`src/rtl/la_readout_ctrl.sv`:
```
// Capture/dump sequencer for the RedTin logic analyzer: re-arms the analyzer, waits for done,
// then streams a header byte followed by every buffer word (MSB byte first) over valid/ready.
//
// state     | meaning
// ----------+---------------------------------------------------------------
// IDLE      | waiting for arm
// WAIT_DONE | analyzer re-armed, waiting for la_done (first cycle ignored)
// HEADER    | presenting HEADER_BYTE
// RD_WAIT   | waiting READ_LATENCY+1 clocks for la_read_data to settle
// SEND      | presenting the bytes of the latched word
// FINISH    | pulsing la_reset and dump_done, then back to IDLE
module la_readout_ctrl #(
    parameter int          DATA_WIDTH   = 128,
    parameter int          DEPTH        = 512,
    parameter int          ADDR_WIDTH   = 9,
    parameter int          READ_LATENCY = 2,
    parameter logic [7:0]  HEADER_BYTE  = 8'hA5
) (
    input  logic                  clk,
    input  logic                  reset_n,
    input  logic                  arm,
    input  logic                  abort,
    input  logic                  la_done,
    input  logic [DATA_WIDTH-1:0] la_read_data,
    output logic                  la_reset,
    output logic [ADDR_WIDTH-1:0] la_read_addr,
    output logic [7:0]            tx_data,
    output logic                  tx_valid,
    input  logic                  tx_ready,
    output logic                  busy,
    output logic                  dump_done
);

    localparam int NB    = DATA_WIDTH / 8;
    localparam int IDX_W = (NB > 1) ? $clog2(NB) : 1;

    typedef enum logic [2:0] {
        S_IDLE, S_WAIT_DONE, S_HEADER, S_RD_WAIT, S_SEND, S_FINISH
    } state_t;

    state_t                state_q, state_d;
    logic                  first_q, first_d;
    logic [2:0]            cnt_q, cnt_d;
    logic [IDX_W-1:0]      idx_q, idx_d;
    logic [DATA_WIDTH-1:0] word_q, word_d;
    logic [ADDR_WIDTH-1:0] addr_q, addr_d;
    logic                  la_reset_q, la_reset_d;
    logic                  dump_done_q, dump_done_d;
    logic [DATA_WIDTH-1:0] word_shift;
    logic                  xfer;

    assign tx_valid     = (state_q == S_HEADER) || (state_q == S_SEND);
    assign xfer         = tx_valid && tx_ready;
    assign busy         = (state_q != S_IDLE);
    assign la_reset     = la_reset_q;
    assign dump_done    = dump_done_q;
    assign la_read_addr = addr_q;
    assign word_shift   = word_q << {idx_q, 3'b000};

    always_comb begin
        tx_data = '0;
        if (state_q == S_HEADER)
            tx_data = HEADER_BYTE;
        else if (state_q == S_SEND)
            tx_data = word_shift[DATA_WIDTH-1 -: 8];
    end

    always_comb begin
        state_d     = state_q;
        first_d     = first_q;
        cnt_d       = cnt_q;
        idx_d       = idx_q;
        word_d      = word_q;
        addr_d      = addr_q;
        la_reset_d  = 1'b0;
        dump_done_d = 1'b0;

        case (state_q)
            S_IDLE: begin
                if (arm && !abort) begin
                    state_d    = S_WAIT_DONE;
                    first_d    = 1'b1;
                    la_reset_d = 1'b1;
                end
            end
            S_WAIT_DONE: begin
                // a done left over from before the re-arm is still visible on the first cycle
                first_d = 1'b0;
                if (la_done && !first_q) begin
                    addr_d  = '0;
                    state_d = S_HEADER;
                end
            end
            S_HEADER: begin
                if (xfer) begin
                    cnt_d   = 3'(READ_LATENCY);
                    state_d = S_RD_WAIT;
                end
            end
            S_RD_WAIT: begin
                if (cnt_q == 3'd0) begin
                    word_d  = la_read_data;
                    idx_d   = '0;
                    state_d = S_SEND;
                end else begin
                    cnt_d = cnt_q - 3'd1;
                end
            end
            S_SEND: begin
                if (xfer) begin
                    if (idx_q != IDX_W'(NB - 1)) begin
                        idx_d = idx_q + IDX_W'(1);
                    end else if (addr_q == ADDR_WIDTH'(DEPTH - 1)) begin
                        state_d     = S_FINISH;
                        la_reset_d  = 1'b1;
                        dump_done_d = 1'b1;
                    end else begin
                        addr_d  = addr_q + ADDR_WIDTH'(1);
                        cnt_d   = 3'(READ_LATENCY);
                        state_d = S_RD_WAIT;
                    end
                end
            end
            S_FINISH: state_d = S_IDLE;
            default:  state_d = S_IDLE;
        endcase

        if (abort && (state_q != S_IDLE)) begin
            state_d     = S_IDLE;
            la_reset_d  = 1'b1;
            dump_done_d = 1'b0;
        end
    end

    always_ff @(posedge clk or negedge reset_n) begin
        if (!reset_n) begin
            state_q     <= S_IDLE;
            first_q     <= 1'b0;
            cnt_q       <= '0;
            idx_q       <= '0;
            word_q      <= '0;
            addr_q      <= '0;
            la_reset_q  <= 1'b0;
            dump_done_q <= 1'b0;
        end else begin
            state_q     <= state_d;
            first_q     <= first_d;
            cnt_q       <= cnt_d;
            idx_q       <= idx_d;
            word_q      <= word_d;
            addr_q      <= addr_d;
            la_reset_q  <= la_reset_d;
            dump_done_q <= dump_done_d;
        end
    end

endmodule

```
`config.mk`:
```
export PLATFORM = asap7
export DESIGN_NAME = la_readout_ctrl
export DESIGN_NICKNAME = d
export VERILOG_FILES = /design/src/rtl/la_readout_ctrl.sv
export SDC_FILE = /design/constraint.sdc
export NUM_CORES = 1
export LEC_CHECK = 0
export ABC_AREA = 0
export BUFFER_PORTS_ARGS = -buffer_cell BUFx2_ASAP7_75t_R
export CORE_MARGIN = 1.5
export CORE_UTILIZATION = 57
export CORNER = BC
export CTS_CLUSTER_DIAMETER = 20
export CTS_CLUSTER_SIZE = 30
export DETAILED_ROUTE_END_ITERATION = 12
export HOLD_SLACK_MARGIN = 5.0
export PLACE_DENSITY_LB_ADDON = 0.05
export SLEW_MARGIN = 20
export SYNTH_ARGS = -nofsm -noshare
export SYNTH_HDL_FRONTEND = slang
export SYNTH_SLANG_ARGS = --single-unit
```
`constraint.sdc`:
```
# times in ps, capacitances in fF
create_clock -name clk -period 250 [get_ports clk]
set_clock_uncertainty 5 [all_clocks]
set_input_delay 25 -clock clk [delete_from_list [all_inputs] [get_ports clk]]
set_output_delay 25 -clock clk [all_outputs]
set_load 1 [all_outputs]
```
==> results summary, run 1 <==
The run finished, with violations left. The standard cell with the maximum stage delay on the critical path is DFFASRHQNx1_ASAP7_75t_R. The longest clock path from root to sink contains 2 buffers. The clock transition at the registers of the reported paths came out at 15 ps. The multi-input combinational cells in the finished layout cover a total of 51.1 um2. The top layer used by detailed routing is M5.

After synthesis, the mean cell area works out to 0.142 um2. Power spread over the standard cell area amounts to 21,300 nW/um2. The number of clock sinks is 150. The critical path goes through BUFx6f, BUFx12f, AND2x2, AO21x1, AO221x1, NOR2x1, OR3x1, BUFx2. Grouping stages by cell kind, the critical path spends the most delay in buffers and inverters. The longest individual stage delay on the worst path came out at 46 ps. At the pin with the least slew margin, the transition time is 123 ps. IR analysis of the VDD net gives a maximum drop of 0.00810 V. The number of cells on the worst reg-to-reg path is 7. CTS built an H-tree with a depth of 4. The critical path is of the reg -> out type. The max-slew violation count is 0.

The final hold slack came out at 3.12 ps. The fraction of final layout cells with drive strength greater than 1 is 52.1%. The number of primary I/O pins is 155. In this run the critical register-to-register path is captured at state_q[1]$_DFFE_PN0P_.

The number of buffers added on ports came out at 154. The relative area change from synthesis to final layout is 48.9%. For this run, the post-layout net count is 1,671. Among all flip-flop cells after synthesis, the most frequent one is DFFASRHQNx1_ASAP7_75t_R. 0 antenna diodes ended up in the layout. The final hold violation count was 0. The root buffer cell chosen for the clock tree is BUFx4_ASAP7_75t_R. The core region is 200 um2.

The floorplan step defined a die boundary enclosing 299 um2. The count of maximum capacitance violations came out at 0. The worst-case register-to-register setup slack came out at 4 ps. The type of origin of the critical path is a flop. The width of the die came out at 17.3 um.

The number of storage elements in the synthesis netlist came out at 150. The leftover overflow at the end of global routing came out at 0. Counting distinct cell types in the post-synthesis netlist gives 42. The post-synthesis sequential area ratio came out at 48.9%.

The via count of the first global-routing pass came out at 9,529. The path class of the tightest hold or removal check is in -> reg. TritonCTS created 17 clock buffers. The biggest fanout along the worst timing path is 20. The remaining routing DRC violations came out at 0. The share of flip-flops with an asynchronous set or reset after synthesis came out at 100%. The cell area after placement is 137 um2. The top achievable clock speed is 3450 MHz. The clock reaches the later pin of the worst-skew pair after 63 ps.

The first TritonRoute pass finished after 4 iterations. Detailed placement finished with a half-perimeter wire length of 2070 um. Counting instances, the worst hold path has a depth of 5. The analysis attributes to cell leakage a power of 97.5 nW. The checks that failed: negative setup slack. Across all setup checks in the final design, the least slack found is -39.7 ps.

The origin of the critical flop-to-flop path is idx_q[2]$_DFFE_PN0P_. STA classifies the critical path endpoint as an output pin. The worst hold path terminates at word_q[59]$_DFFE_PN0P_. The amount of wire on M4 after detailed routing is 493 um. The number of placement rows is 52.

After technology mapping, the gate count stands at 818. The warning count from the yosys run is 1. The post-layout minimum cycle time came out at 290 ps. The footprint of the flip-flops and latches is 56.9 um2.

The fraction of the cycle the final worst path needs came out at 116%. Entering global routing, the biggest net connects 38 pins. The M3 layer wire length in the routed design is 1940 um. The total detailed-routing wirelength is 3620 um. The worst pin sits at a relative slew slack of 61.7%. The first global-routing pass estimated 4790 um of wire. The required time of the critical path is 220 ps.

The length of routed wiring on M2 came out at 1010 um. The detailed-route via count came out at 11,400. Setup repair after global routing could not meet its margin everywhere. The fill cell instance count of the final layout is 719. The floorplan step set the die height to 17.3 um.

After detailed routing, the average wire length per cell comes to 2.19 um. The worst hold path begins at la_read_data[59]. The number of routed nets with antenna violations is 0. The critical path data arrival time is 260 ps. The total of endpoints with negative setup slack in the final report came out at 8. The global placement routability congestion is 0.586. The combined area of all synthesized cells came out at 116 um2. After routing the design area is 173 um2.

TritonCTS built the clock tree. The detailed router's first-iteration violation count came out at 337. The worst path buffer plus inverter count came out at 3. The initial standard-cell utilization of the core came out at 58.1%. The number of vias per cell after detailed routing came out at 6.90. The total routing usage reported by global routing came out at 12.4%.
==> sequential cells by signal (all words and copies together) (netlist names) <==
signal,count
word_q,128
la_read_addr,9
idx_q,4
cnt_q,3
state_q,3
dump_done,1
first_q,1
la_reset,1
==> Yosys cell counts, types with 2 or more instances <==
library cell	instances	area (um2)
AND2x2_ASAP7_75t_R	73	6.39
AND3x1_ASAP7_75t_R	13	1.14
AND4x1_ASAP7_75t_R	5	0.510
AND5x1_ASAP7_75t_R	2	0.233
AO21x1_ASAP7_75t_R	145	12.7
AO221x1_ASAP7_75t_R	6	0.875
AO221x2_ASAP7_75t_R	5	0.802
AO32x1_ASAP7_75t_R	3	0.350
AO33x2_ASAP7_75t_R	3	0.437
AOI21x1_ASAP7_75t_R	3	0.350
BUFx2_ASAP7_75t_R	37	2.70
BUFx3_ASAP7_75t_R	7	0.612
BUFx6f_ASAP7_75t_R	8	1.17
BUFx8_ASAP7_75t_R	2	0.350
DFFASRHQNx1_ASAP7_75t_R	150	56.9
INVx1_ASAP7_75t_R	82	3.59
NAND2x1_ASAP7_75t_R	62	5.42
NOR2x1_ASAP7_75t_R	77	6.74
OA211x2_ASAP7_75t_R	60	7.00
OA21x2_ASAP7_75t_R	8	0.816
OAI21x1_ASAP7_75t_R	7	0.816
OAI22x1_ASAP7_75t_R	3	0.437
OR2x2_ASAP7_75t_R	4	0.350
OR3x1_ASAP7_75t_R	20	1.75
OR3x4_ASAP7_75t_R	2	0.262
OR4x1_ASAP7_75t_R	12	1.22
OR4x2_ASAP7_75t_R	2	0.233
OR5x1_ASAP7_75t_R	2	0.233
XOR2x2_ASAP7_75t_R	2	0.321
==> area by class of cell <==
| type | count | share of cell area, % |
|---|---|---|
| Clock inverter | 11 | 0.858 |
| Clock buffer | 20 | 2.28 |
| Timing Repair Buffer | 606 | 26.9 |
| Inverter | 83 | 2.14 |
| Sequential cell | 150 | 32.8 |
| Multi-Input combinational cell | 529 | 29.5 |
| Tie cell | 150 | 3.79 |
| Tap cell | 104 | 1.75 |
==> layout by cell type (no fill, tap or decap), types with 2 or more instances in the layout <==
cell                       n
INVx5_ASAP7_75t_R          4
AND2x2_ASAP7_75t_R        72
AND3x1_ASAP7_75t_R        13
AO221x1_ASAP7_75t_R        6
BUFx8_ASAP7_75t_R          2
INVx3_ASAP7_75t_R          2
AO221x2_ASAP7_75t_R        5
OA211x2_ASAP7_75t_R       60
BUFx2_ASAP7_75t_R        552
NOR2x1_ASAP7_75t_R        77
OR5x1_ASAP7_75t_R          2
AOI21x1_ASAP7_75t_R        3
BUFx10_ASAP7_75t_R        16
NAND2x2_ASAP7_75t_R        3
OAI22x1_ASAP7_75t_R        3
DFFASRHQNx1_ASAP7_75t_R  150
AND5x1_ASAP7_75t_R         2
OR3x4_ASAP7_75t_R          2
OR4x1_ASAP7_75t_R         12
AND4x1_ASAP7_75t_R         4
OR3x1_ASAP7_75t_R         20
BUFx3_ASAP7_75t_R         32
OR2x2_ASAP7_75t_R          4
AO33x2_ASAP7_75t_R         3
BUFx12f_ASAP7_75t_R        3
TIEHIx1_ASAP7_75t_R      150
INVx1_ASAP7_75t_R         82
NAND2x1_ASAP7_75t_R       59
BUFx6f_ASAP7_75t_R        18
AO21x1_ASAP7_75t_R       145
XOR2x2_ASAP7_75t_R         2
OAI21x1_ASAP7_75t_R        7
OA21x2_ASAP7_75t_R         8
OR4x2_ASAP7_75t_R          2
INVx4_ASAP7_75t_R          3
AO32x1_ASAP7_75t_R         3
==> worst max-delay path by stage <==
stage	from	endpoint	slack, ps	depth (start not counted)
after floorplan	la_read_addr[2]$_DFFE_PN0P_	la_read_addr[1]$_DFFE_PN0P_	43	5
after global placement	idx_q[2]$_DFFE_PN0P_	state_q[2]$_DFFE_PN0P_	15	6
after detailed placement	idx_q[2]$_DFFE_PN0P_	state_q[2]$_DFFE_PN0P_	13	6
after CTS	idx_q[0]$_DFFE_PN0P_	tx_data[2]	-38	8
after global routing	idx_q[0]$_DFFE_PN0P_	tx_data[2]	-48	8
final	idx_q[0]$_DFFE_PN0P_	tx_data[2]	-40	8
==> report_power, final <==
part           total, mW  switching (mW)  internal (mW)
clock network      0.873           0.401          0.471
logic               1.78           0.824          0.958
registers           1.04           0.147          0.891
total               3.69            1.37           2.32
==> stage by stage <==
stage / total power, mW / TNS (ps) / cells / setup slack [ps] / util (%)
6_report: 3.69 / -299 / 1653 / -39.7 / 86.6
5_1_grt: 3.78 / -355 / 1653 / -47.5 / 86.6
4_1_cts: 3.51 / -293 / 1496 / -38.0 / 80.5
3_5_place_dp: 2.45 / 0 / 1209 / 13.4 / 68.2
3_3_place_gp: 2.44 / 0 / 1209 / 15.1 / 68.2
2_1_floorplan: 2.18 / 0 / 967 / 42.5 / -
==> metal layers <==
layer | up-vias | track usage [%]
M3 | 1196 | 26.3
M2 | 6006 | 27.2
M5 | 0 | 3.96
M1 | 4053 | -
M7 | - | 0
M6 | 0 | 0
M4 | 156 | 2.89
==> tightest hold or removal path, stage by stage <==
cell	delay [ps]
BUFx2_ASAP7_75t_R	10
BUFx2_ASAP7_75t_R	12
BUFx2_ASAP7_75t_R	12
AO21x1_ASAP7_75t_R	13
BUFx2_ASAP7_75t_R	13
==> kinds of logic (layout without fill, tap and decap cells) <==
logic type	after synthesis	in the layout	share of synthesized area, %
compound gates	248	248	21.8
xor+xnor	2	2	0.276
buf+inv	138	720	7.38
flops	150	150	48.9
other cells	1	150	0.0376
simple gates	279	279	21.7
==> what timing repair did <==
item                       in CTS  in global routing
hold endpoints to repair      174                 88
pin swaps                       0                 10
resized for setup               6                 17
gates cloned                    0                  1
hold buffers                  251                151
setup endpoints to repair       8                 10
setup buffers                   5                  5
Note: power is estimated with default switching activity, not from simulation.
==> run 2: changes to the inputs <==
--- a/config.mk
+++ b/config.mk
@@ -11,10 +11,10 @@
 export CORE_UTILIZATION = 57
 export CORNER = BC
 export CTS_CLUSTER_DIAMETER = 20
-export CTS_CLUSTER_SIZE = 30
+export CTS_CLUSTER_SIZE = 16
 export DETAILED_ROUTE_END_ITERATION = 12
 export HOLD_SLACK_MARGIN = 5.0
-export PLACE_DENSITY_LB_ADDON = 0.05
+export PLACE_DENSITY = 0.92
 export SLEW_MARGIN = 20
 export SYNTH_ARGS = -nofsm -noshare
 export SYNTH_HDL_FRONTEND = slang
==> results summary, run 2 (same netlist as run 1, synthesis figures left out) <==
The proportion of power drawn by the clock network came out at 23.5% (was 23.6%). The register containing the most flip-flops in the final layout is word_q (unchanged). The path category of the worst min-delay check is in -> reg (unchanged). The global routing M2 resource utilization came out at 30.6% (was 27.2%). Setup repair after global routing missed its margin: true (unchanged). The count of maximum capacitance violations came out at 0 (unchanged).

The origin of the critical flop-to-flop path was state_q[0]$_DFFE_PN0P_ (was idx_q[2]$_DFFE_PN0P_). The endpoint kind of the worst setup timing path is an output pin (unchanged). The detailed-route via count is 12,800 (was 11,400). The M3 track utilization from global routing came out at 31.9% (was 26.3%).

The critical path class was reg -> out (unchanged). The amount of wire on M4 after detailed routing came out at 867 um (was 493 um). The startpoint of the worst setup timing path is idx_q[1]$_DFFE_PN0P_ (was idx_q[0]$_DFFE_PN0P_). The total routing usage reported by global routing is 15.0% (was 12.4%). Violations in the final reports: negative setup slack (unchanged). The combinational group share of total power is 49.1% (was 48.3%).

The type of origin of the critical path is a flop (unchanged). The number of optimization iterations in the first detailed-route pass came out at 4 (unchanged). The multi-input logic area is 51.2 um2 (was 51.1 um2). The critical path data arrival time was 274 ps (was 260 ps). The width of the die came out at 17.3 um (unchanged).

The slew at the pin closest to its max-slew limit is 116 ps (was 123 ps). The flip-flop count of the largest register, all copies and words added came out at 128 (unchanged). The global placement routability congestion is 0.566 (was 0.586). The relative area change from synthesis to final layout came to 48.8% (was 48.9%). The leftover overflow at the end of global routing came out at 0 (unchanged). The required time of the critical path came out at 220 ps (about the same). The fill cell instance count of the final layout came out at 529 (was 719).

The max-slew headroom at the worst pin was 63.8% (was 61.7%). The footprint of the flip-flops and latches came to 56.9 um2 (unchanged). The total net switching power is 1.47 mW (was 1.37 mW). The routed wire length per instance came out at 2.76 um (was 2.19 um). The area of all placed cells without fillers is 173 um2 (about the same). The number of vias per cell after detailed routing is 7.73 (was 6.90). The max-slew violation count is 0 (unchanged). The count of H-tree levels built during CTS came out at 4 (unchanged).

The proportion of power drawn by flip-flops and latches came out at 27.4% (was 28.1%). The busiest metal layer after global routing is M3 (was M2). The depth of the worst hold-timing path is 5 (unchanged).

The worst-case setup margin in the final layout came out at -53.7 ps (was -39.7 ps). The top achievable clock speed is 3290 MHz (was 3450 MHz). The final HPWL from detailed placement came out at 2160 um (was 2070 um).

The length of routed wiring on M2 came out at 1100 um (was 1010 um). The switching portion of total power was 38.3% (was 37.2%). The detailed router's first-iteration violation count was 526 (was 337). The endpoint of the worst register-to-register path is word_q[2]$_DFFE_PN0P_ (was state_q[1]$_DFFE_PN0P_). The final net count is 1,675 (was 1,671). The number of clock sinks is 150 (unchanged). The height of the chip was 17.3 um (unchanged). The endpoint of the worst setup timing path is tx_data[5] (was tx_data[2]). The clock transition at the registers of the reported paths is 17 ps (was 15 ps). The via count of the first global-routing pass is 10,200 (was 9,529). The post-placement setup slack came out at 18.2 ps (was 13.4 ps).

The worst-case register-to-register setup slack came out at -3 ps (was 4 ps). The M4 demand-to-capacity share in global routing is 4.96% (was 2.89%). The internal power of the cells was 2.36 mW (was 2.32 mW). The fraction of the cycle the final worst path needs is 121% (was 116%). The number of routed nets with antenna violations was 0 (unchanged).

The most common cell after layout, fill and taps aside is BUFx2_ASAP7_75t_R (unchanged). The number of primary I/O pins was 155 (unchanged). The number of placement rows was 52 (unchanged). The power density over the cells is 22,100 nW/um2 (was 21,300 nW/um2). The initial standard-cell utilization of the core came out at 58.1% (unchanged). The worst vdd rail ir drop was 0.0107 V (was 0.00810 V). The final hold violation count is 0 (unchanged). The fraction of final layout cells with drive strength greater than 1 was 52.3% (was 52.1%). Top library cells by usage in the layout, fill and taps aside: BUFx2_ASAP7_75t_R (554), DFFASRHQNx1_ASAP7_75t_R (150), TIEHIx1_ASAP7_75t_R (150), AO21x1_ASAP7_75t_R (145), INVx1_ASAP7_75t_R (81) (was BUFx2_ASAP7_75t_R (552), DFFASRHQNx1_ASAP7_75t_R (150), TIEHIx1_ASAP7_75t_R (150), AO21x1_ASAP7_75t_R (145), INVx1_ASAP7_75t_R (82)). The clock tree from TritonCTS is done (unchanged). The library cell used as clock root buffer was BUFx4_ASAP7_75t_R (unchanged). The number of buffers on the longest clock path came to 2 (unchanged). The number of cells on the worst reg-to-reg path came out at 7 (unchanged). The static leakage came out at 97.7 nW (was 97.5 nW). The overall die area is 299 um2 (unchanged).

The cell area after placement came out at 136 um2 (was 137 um2). Outcome: complete, but fails checks (unchanged). The total clock buffers created by CTS is 17 (unchanged).

The post-layout minimum cycle time came out at 304 ps (was 290 ps). The clock insertion delay at the later pin of the skew report came to 67 ps (was 63 ps). The core outline area is 200 um2 (unchanged). The biggest fanout along the worst timing path is 24 (was 20). The total detailed-routing wirelength is 4580 um (was 3620 um). The antenna cell count is 0 (unchanged). The global-route wire length before repair is 5650 um (was 4790 um). The number of buffers added on ports is 154 (unchanged). The M3 layer wire length in the routed design came out at 2250 um (was 1940 um). The remaining routing DRC violations came to 0 (unchanged). The maximum number of pins on one net before global-route repair is 52 (was 38). The total of endpoints with negative setup slack in the final report is 10 (was 8).
-- run 2: changes by cell type in the layout (fill, tap and decap cells not counted), moves of 2 or more --
cell | previous run | this run
BUFx3_ASAP7_75t_R | 32 | 41
BUFx6f_ASAP7_75t_R | 18 | 8
NAND2x2_ASAP7_75t_R | 3 | 1
BUFx2_ASAP7_75t_R | 552 | 554
INVx3_ASAP7_75t_R | 2 | 4
AND2x4_ASAP7_75t_R | 1 | 3
AND2x2_ASAP7_75t_R | 72 | 70
BUFx12f_ASAP7_75t_R | 3 | 5
NAND2x1_ASAP7_75t_R | 59 | 61
BUFx4f_ASAP7_75t_R | 1 | 3
-- run 2: worst min-delay path by stage --
stage	start	end	slack [ps]
floorplan	reset_n	cnt_q[0]$_DFFE_PN0P_	3
global placement	la_read_data[127]	word_q[127]$_DFFE_PN0P_	35
detailed placement	la_read_data[13]	word_q[13]$_DFFE_PN0P_	35
CTS	la_read_data[115]	word_q[115]$_DFFE_PN0P_	-20
global route	la_read_data[59]	word_q[59]$_DFFE_PN0P_	3
finish	la_read_data[125]	word_q[125]$_DFFE_PN0P_	4
-- run 2: repair_timing --
action                                 CTS  global route
cloned                                   3             1
setup buffers                            7            10
setup endpoints to repair                8            14
resized for setup                       21             6
pin swaps                                3             6
endpoints found under the hold margin  170            94
hold buffers                           251           152
-- run 2: power by group through the flow --
stage | registers (mW) | logic, mW | clock network, mW
after detailed placement | 1.05 | 1.37 | 0
after global placement | 1.05 | 1.35 | 0
final | 1.05 | 1.88 | 0.899
after CTS | 1.03 | 1.64 | 0.868
after floorplan | 1.02 | 1.16 | 0
after global routing | 1.05 | 1.90 | 0.911
-- run 2: routing by layer --
layer | up-vias | share of wire [%]
M1 | 4062 | -
M2 | 6336 | 24
M3 | 2040 | 49
M4 | 361 | 19
M5 | 10 | 7.6
M6 | 2 | 0.20
M7 | - | 0.065
-- run 2: stage by stage --
step           setup TNS, ps  total power [mW]  utilization, %  cells  hold slack, ps
6_report                -411              3.83            86.5   1658            4.09
5_1_grt                 -405              3.86            86.5   1658            3.26
3_3_place_gp               0              2.40            67.8   1202            34.7
4_1_cts                 -296              3.53            80.4   1495           -19.8
2_1_floorplan              0              2.18               -    967            3.10
3_5_place_dp               0              2.42            67.8   1202            34.8
-- run 2: layout make-up --
class	instances	area share, %
multi-input combinational	529	29.5
sequential	150	32.8
inverter	83	2.12
timing repair buffer	610	27.0
tap	104	1.75
clock inverter	9	0.455
clock buffer	23	2.50
tie	150	3.79
-- run 2: critical path, cell delays in order, from the launching register on --
cell	delay (ps)
DFFASRHQNx1_ASAP7_75t_R	50
BUFx5_ASAP7_75t_R	32
AND2x4_ASAP7_75t_R	24
OA211x2_ASAP7_75t_R	27
OR4x1_ASAP7_75t_R	27
AO221x1_ASAP7_75t_R	25
BUFx2_ASAP7_75t_R	16
==> run 3: changes to the inputs <==
--- a/config.mk
+++ b/config.mk
@@ -6,15 +6,15 @@
 export NUM_CORES = 1
 export LEC_CHECK = 0
 export ABC_AREA = 0
-export BUFFER_PORTS_ARGS = -buffer_cell BUFx2_ASAP7_75t_R
 export CORE_MARGIN = 1.5
-export CORE_UTILIZATION = 57
+export CORE_UTILIZATION = 60
 export CORNER = BC
 export CTS_CLUSTER_DIAMETER = 20
 export CTS_CLUSTER_SIZE = 16
 export DETAILED_ROUTE_END_ITERATION = 12
+export DONT_BUFFER_PORTS = 1
 export HOLD_SLACK_MARGIN = 5.0
-export PLACE_DENSITY = 0.92
+export PLACE_DENSITY = 0.88
 export SLEW_MARGIN = 20
 export SYNTH_ARGS = -nofsm -noshare
 export SYNTH_HDL_FRONTEND = slang
==> results summary, run 3 (same netlist as run 1, synthesis figures left out) <==
Outcome: complete, but fails checks (unchanged). Violations in the final reports: negative hold slack, negative setup slack (was negative setup slack). The length of routed wiring on M2 is 1070 um (was 1100 um). The number of optimization iterations in the first detailed-route pass is 4 (unchanged). The detailed router's first-iteration violation count came out at 462 (was 526).

The register containing the most flip-flops in the final layout was word_q (unchanged). The total of endpoints with negative setup slack in the final report is 11 (was 10). The capture endpoint of the worst hold path is word_q[75]$_DFFE_PN0P_ (was word_q[125]$_DFFE_PN0P_). The fraction of the cycle the final worst path needs is 112% (was 121%). The final net count is 1,596 (was 1,675). The global placement routability congestion is 0.587 (was 0.566).

The worst-case register-to-register setup slack is -1 ps (was -3 ps). The clock transition at the registers of the reported paths came out at 14 ps (was 17 ps). The power density over the cells came out at 22,800 nW/um2 (was 22,100 nW/um2). The multi-input logic area was 51.2 um2 (unchanged). The number of cells on the worst reg-to-reg path is 7 (unchanged). The total detailed-routing wirelength is 4430 um (was 4580 um). The clock tree from TritonCTS is done (unchanged). The number of cells in the design after placement came out at 1,038 (was 1,202). The detailed-route via count is 12,300 (was 12,800). The relative area change from synthesis to final layout is 44.7% (was 48.8%). The flip-flop count of the largest register, all copies and words added is 128 (unchanged).

The non-filler instance count after layout is 1,577 (was 1,658). The amount of wire on M4 after detailed routing is 883 um (was 867 um). The post-layout minimum cycle time is 280 ps (was 304 ps). The static leakage came to 96.8 nW (was 97.7 nW).

The overall die area is 286 um2 (was 299 um2). The remaining routing DRC violations came out at 0 (unchanged). The path category of the worst min-delay check was in -> reg (unchanged).

The fill cell instance count of the final layout is 496 (was 529). The width of the die came out at 16.9 um (was 17.3 um). The critical path class is reg -> out (unchanged). The library cell used as clock root buffer is BUFx4_ASAP7_75t_R (unchanged). The slew at the pin closest to its max-slew limit came out at 202 ps (was 116 ps). The final core area utilization came out at 88.1% (was 86.5%). The top achievable clock speed is 3570 MHz (was 3290 MHz). The fraction of final layout cells with drive strength greater than 1 is 49.9% (was 52.3%). The depth of the worst hold-timing path came to 3 (was 5). The footprint of the flip-flops and latches is 56.9 um2 (unchanged). The origin of the critical flop-to-flop path is state_q[0]$_DFFE_PN0P_ (unchanged). The endpoint kind of the worst setup timing path was an output pin (unchanged). The endpoint of the worst register-to-register path is word_q[16]$_DFFE_PN0P_ (was word_q[2]$_DFFE_PN0P_).

Top library cells by usage in the layout, fill and taps aside: BUFx2_ASAP7_75t_R (485), DFFASRHQNx1_ASAP7_75t_R (150), TIEHIx1_ASAP7_75t_R (150), AO21x1_ASAP7_75t_R (145), INVx1_ASAP7_75t_R (79) (was BUFx2_ASAP7_75t_R (554), DFFASRHQNx1_ASAP7_75t_R (150), TIEHIx1_ASAP7_75t_R (150), AO21x1_ASAP7_75t_R (145), INVx1_ASAP7_75t_R (81)). The leftover overflow at the end of global routing is 0 (unchanged). The required time of the critical path is 220 ps (about the same). The routed wire length per instance is 2.81 um (was 2.76 um). The via count of the first global-routing pass is 8,555 (was 10,200). The global-route wire length before repair is 4600 um (was 5650 um). The antenna cell count is 0 (unchanged). The number of vias per cell after detailed routing came out at 7.82 (was 7.73). The worst vdd rail ir drop is 0.00795 V (was 0.0107 V). The final HPWL from detailed placement came out at 1960 um (was 2160 um). The startpoint of the tightest hold check path is la_read_data[75] (was la_read_data[125]).

The worst-case setup margin in the final layout is -30.2 ps (was -53.7 ps). The biggest fanout along the worst timing path was 17 (was 24). The initial standard-cell utilization of the core came out at 60.9% (was 58.1%). The area of all placed cells without fillers is 168 um2 (was 173 um2). The number of routed nets with antenna violations came out at 0 (unchanged). The critical path data arrival time is 250 ps (was 274 ps). The post-placement setup slack was 27.3 ps (was 18.2 ps). The clock insertion delay at the later pin of the skew report is 65 ps (was 67 ps). The total clock buffers created by CTS came to 17 (unchanged). The number of clock sinks came out at 150 (unchanged). The M3 layer wire length in the routed design came to 2180 um (was 2250 um).

The type of origin of the critical path is a flop (unchanged). The core outline area is 191 um2 (was 200 um2). The cell area after placement came to 124 um2 (was 136 um2). The final hold violation count is 20 (was 0).

The final hold slack came to -19.5 ps (was 4.09 ps). Setup repair after global routing missed its margin: true (unchanged). The count of maximum capacitance violations came to 0 (unchanged).

The most common cell after layout, fill and taps aside is BUFx2_ASAP7_75t_R (unchanged). The number of primary I/O pins came out at 155 (unchanged). The count of H-tree levels built during CTS came to 4 (unchanged). The number of buffers on the longest clock path is 2 (unchanged).

The number of buffers added on ports is 0 (was 154). The total routing usage reported by global routing came out at 12.9% (was 15.0%). The number of placement rows came out at 51 (was 52). The height of the chip is 16.9 um (was 17.3 um). The maximum number of pins on one net before global-route repair was 83 (was 52).

The max-slew violation count is 0 (unchanged). The max-slew headroom at the worst pin was 36.8% (was 63.8%).
[run 3: changes by cell type in the layout (fill, tap and decap cells not counted), sizes merged]
cell / previous run / this run
CKINVDC: 0 / 1
INV: 92 / 93
BUF: 633 / 552
[run 3: what timing repair did]
action,4_1_cts,5_1_grt
cloned,6,2
hold buffers,219,264
setup endpoints to repair,8,13
setup buffers,7,7
hold endpoints to repair,293,139
pin swaps,2,4
[run 3: metal layers]
metal,track usage (%),vias to the layer above,part of all wire [%]
M7,0,-,0.14
M6,0,4,0.090
M5,4.65,11,6.5
M4,5.15,317,20
M3,25.1,2051,49
M2,28.6,6045,24
M1,-,3904,-
[run 3: layout make-up]
cell class,instances,share of cell area (%)
well taps,102,1.77
clock buffers,21,2.23
clock inverters,11,0.667
flip-flops and latches,150,33.8
tie cells,150,3.90
repair buffers,531,25.1
inverters,83,2.20
multi-input cells,529,30.4
[run 3: critical path, cell delays in order (launching register included)]
cell and delay, ps:
DFFASRHQNx1_ASAP7_75t_R 49, BUFx6f_ASAP7_75t_R 21, BUFx12f_ASAP7_75t_R 18, NAND2x1_ASAP7_75t_R 9, OA211x2_ASAP7_75t_R 28, OR4x1_ASAP7_75t_R 28, AO221x1_ASAP7_75t_R 27
[run 3: worst max path at each step]
stage / startpoint / endpoint / cells past startpoint
CTS: idx_q[0]$_DFFE_PN0P_ / tx_data[6] / 7
global placement: idx_q[0]$_DFFE_PN0P_ / tx_data[7] / 7
finish: idx_q[0]$_DFFE_PN0P_ / tx_data[0] / 6
detailed placement: idx_q[0]$_DFFE_PN0P_ / tx_data[7] / 7
floorplan: la_read_addr[2]$_DFFE_PN0P_ / la_read_addr[1]$_DFFE_PN0P_ / 5
global route: idx_q[0]$_DFFE_PN0P_ / tx_data[7] / 7
[run 3: through the flow]
stage / TNS [ps] / total power [mW]
after floorplan: 0 / 2.18
after global placement: 0 / 2.30
after detailed placement: 0 / 2.32
after CTS: -162 / 3.44
after global routing: -303 / 3.89
final: -223 / 3.84
[run 3: power breakdown]
group          internal [mW]  switching (mW)
logic                   1.04           0.915
clock network          0.437           0.402
registers              0.891           0.160
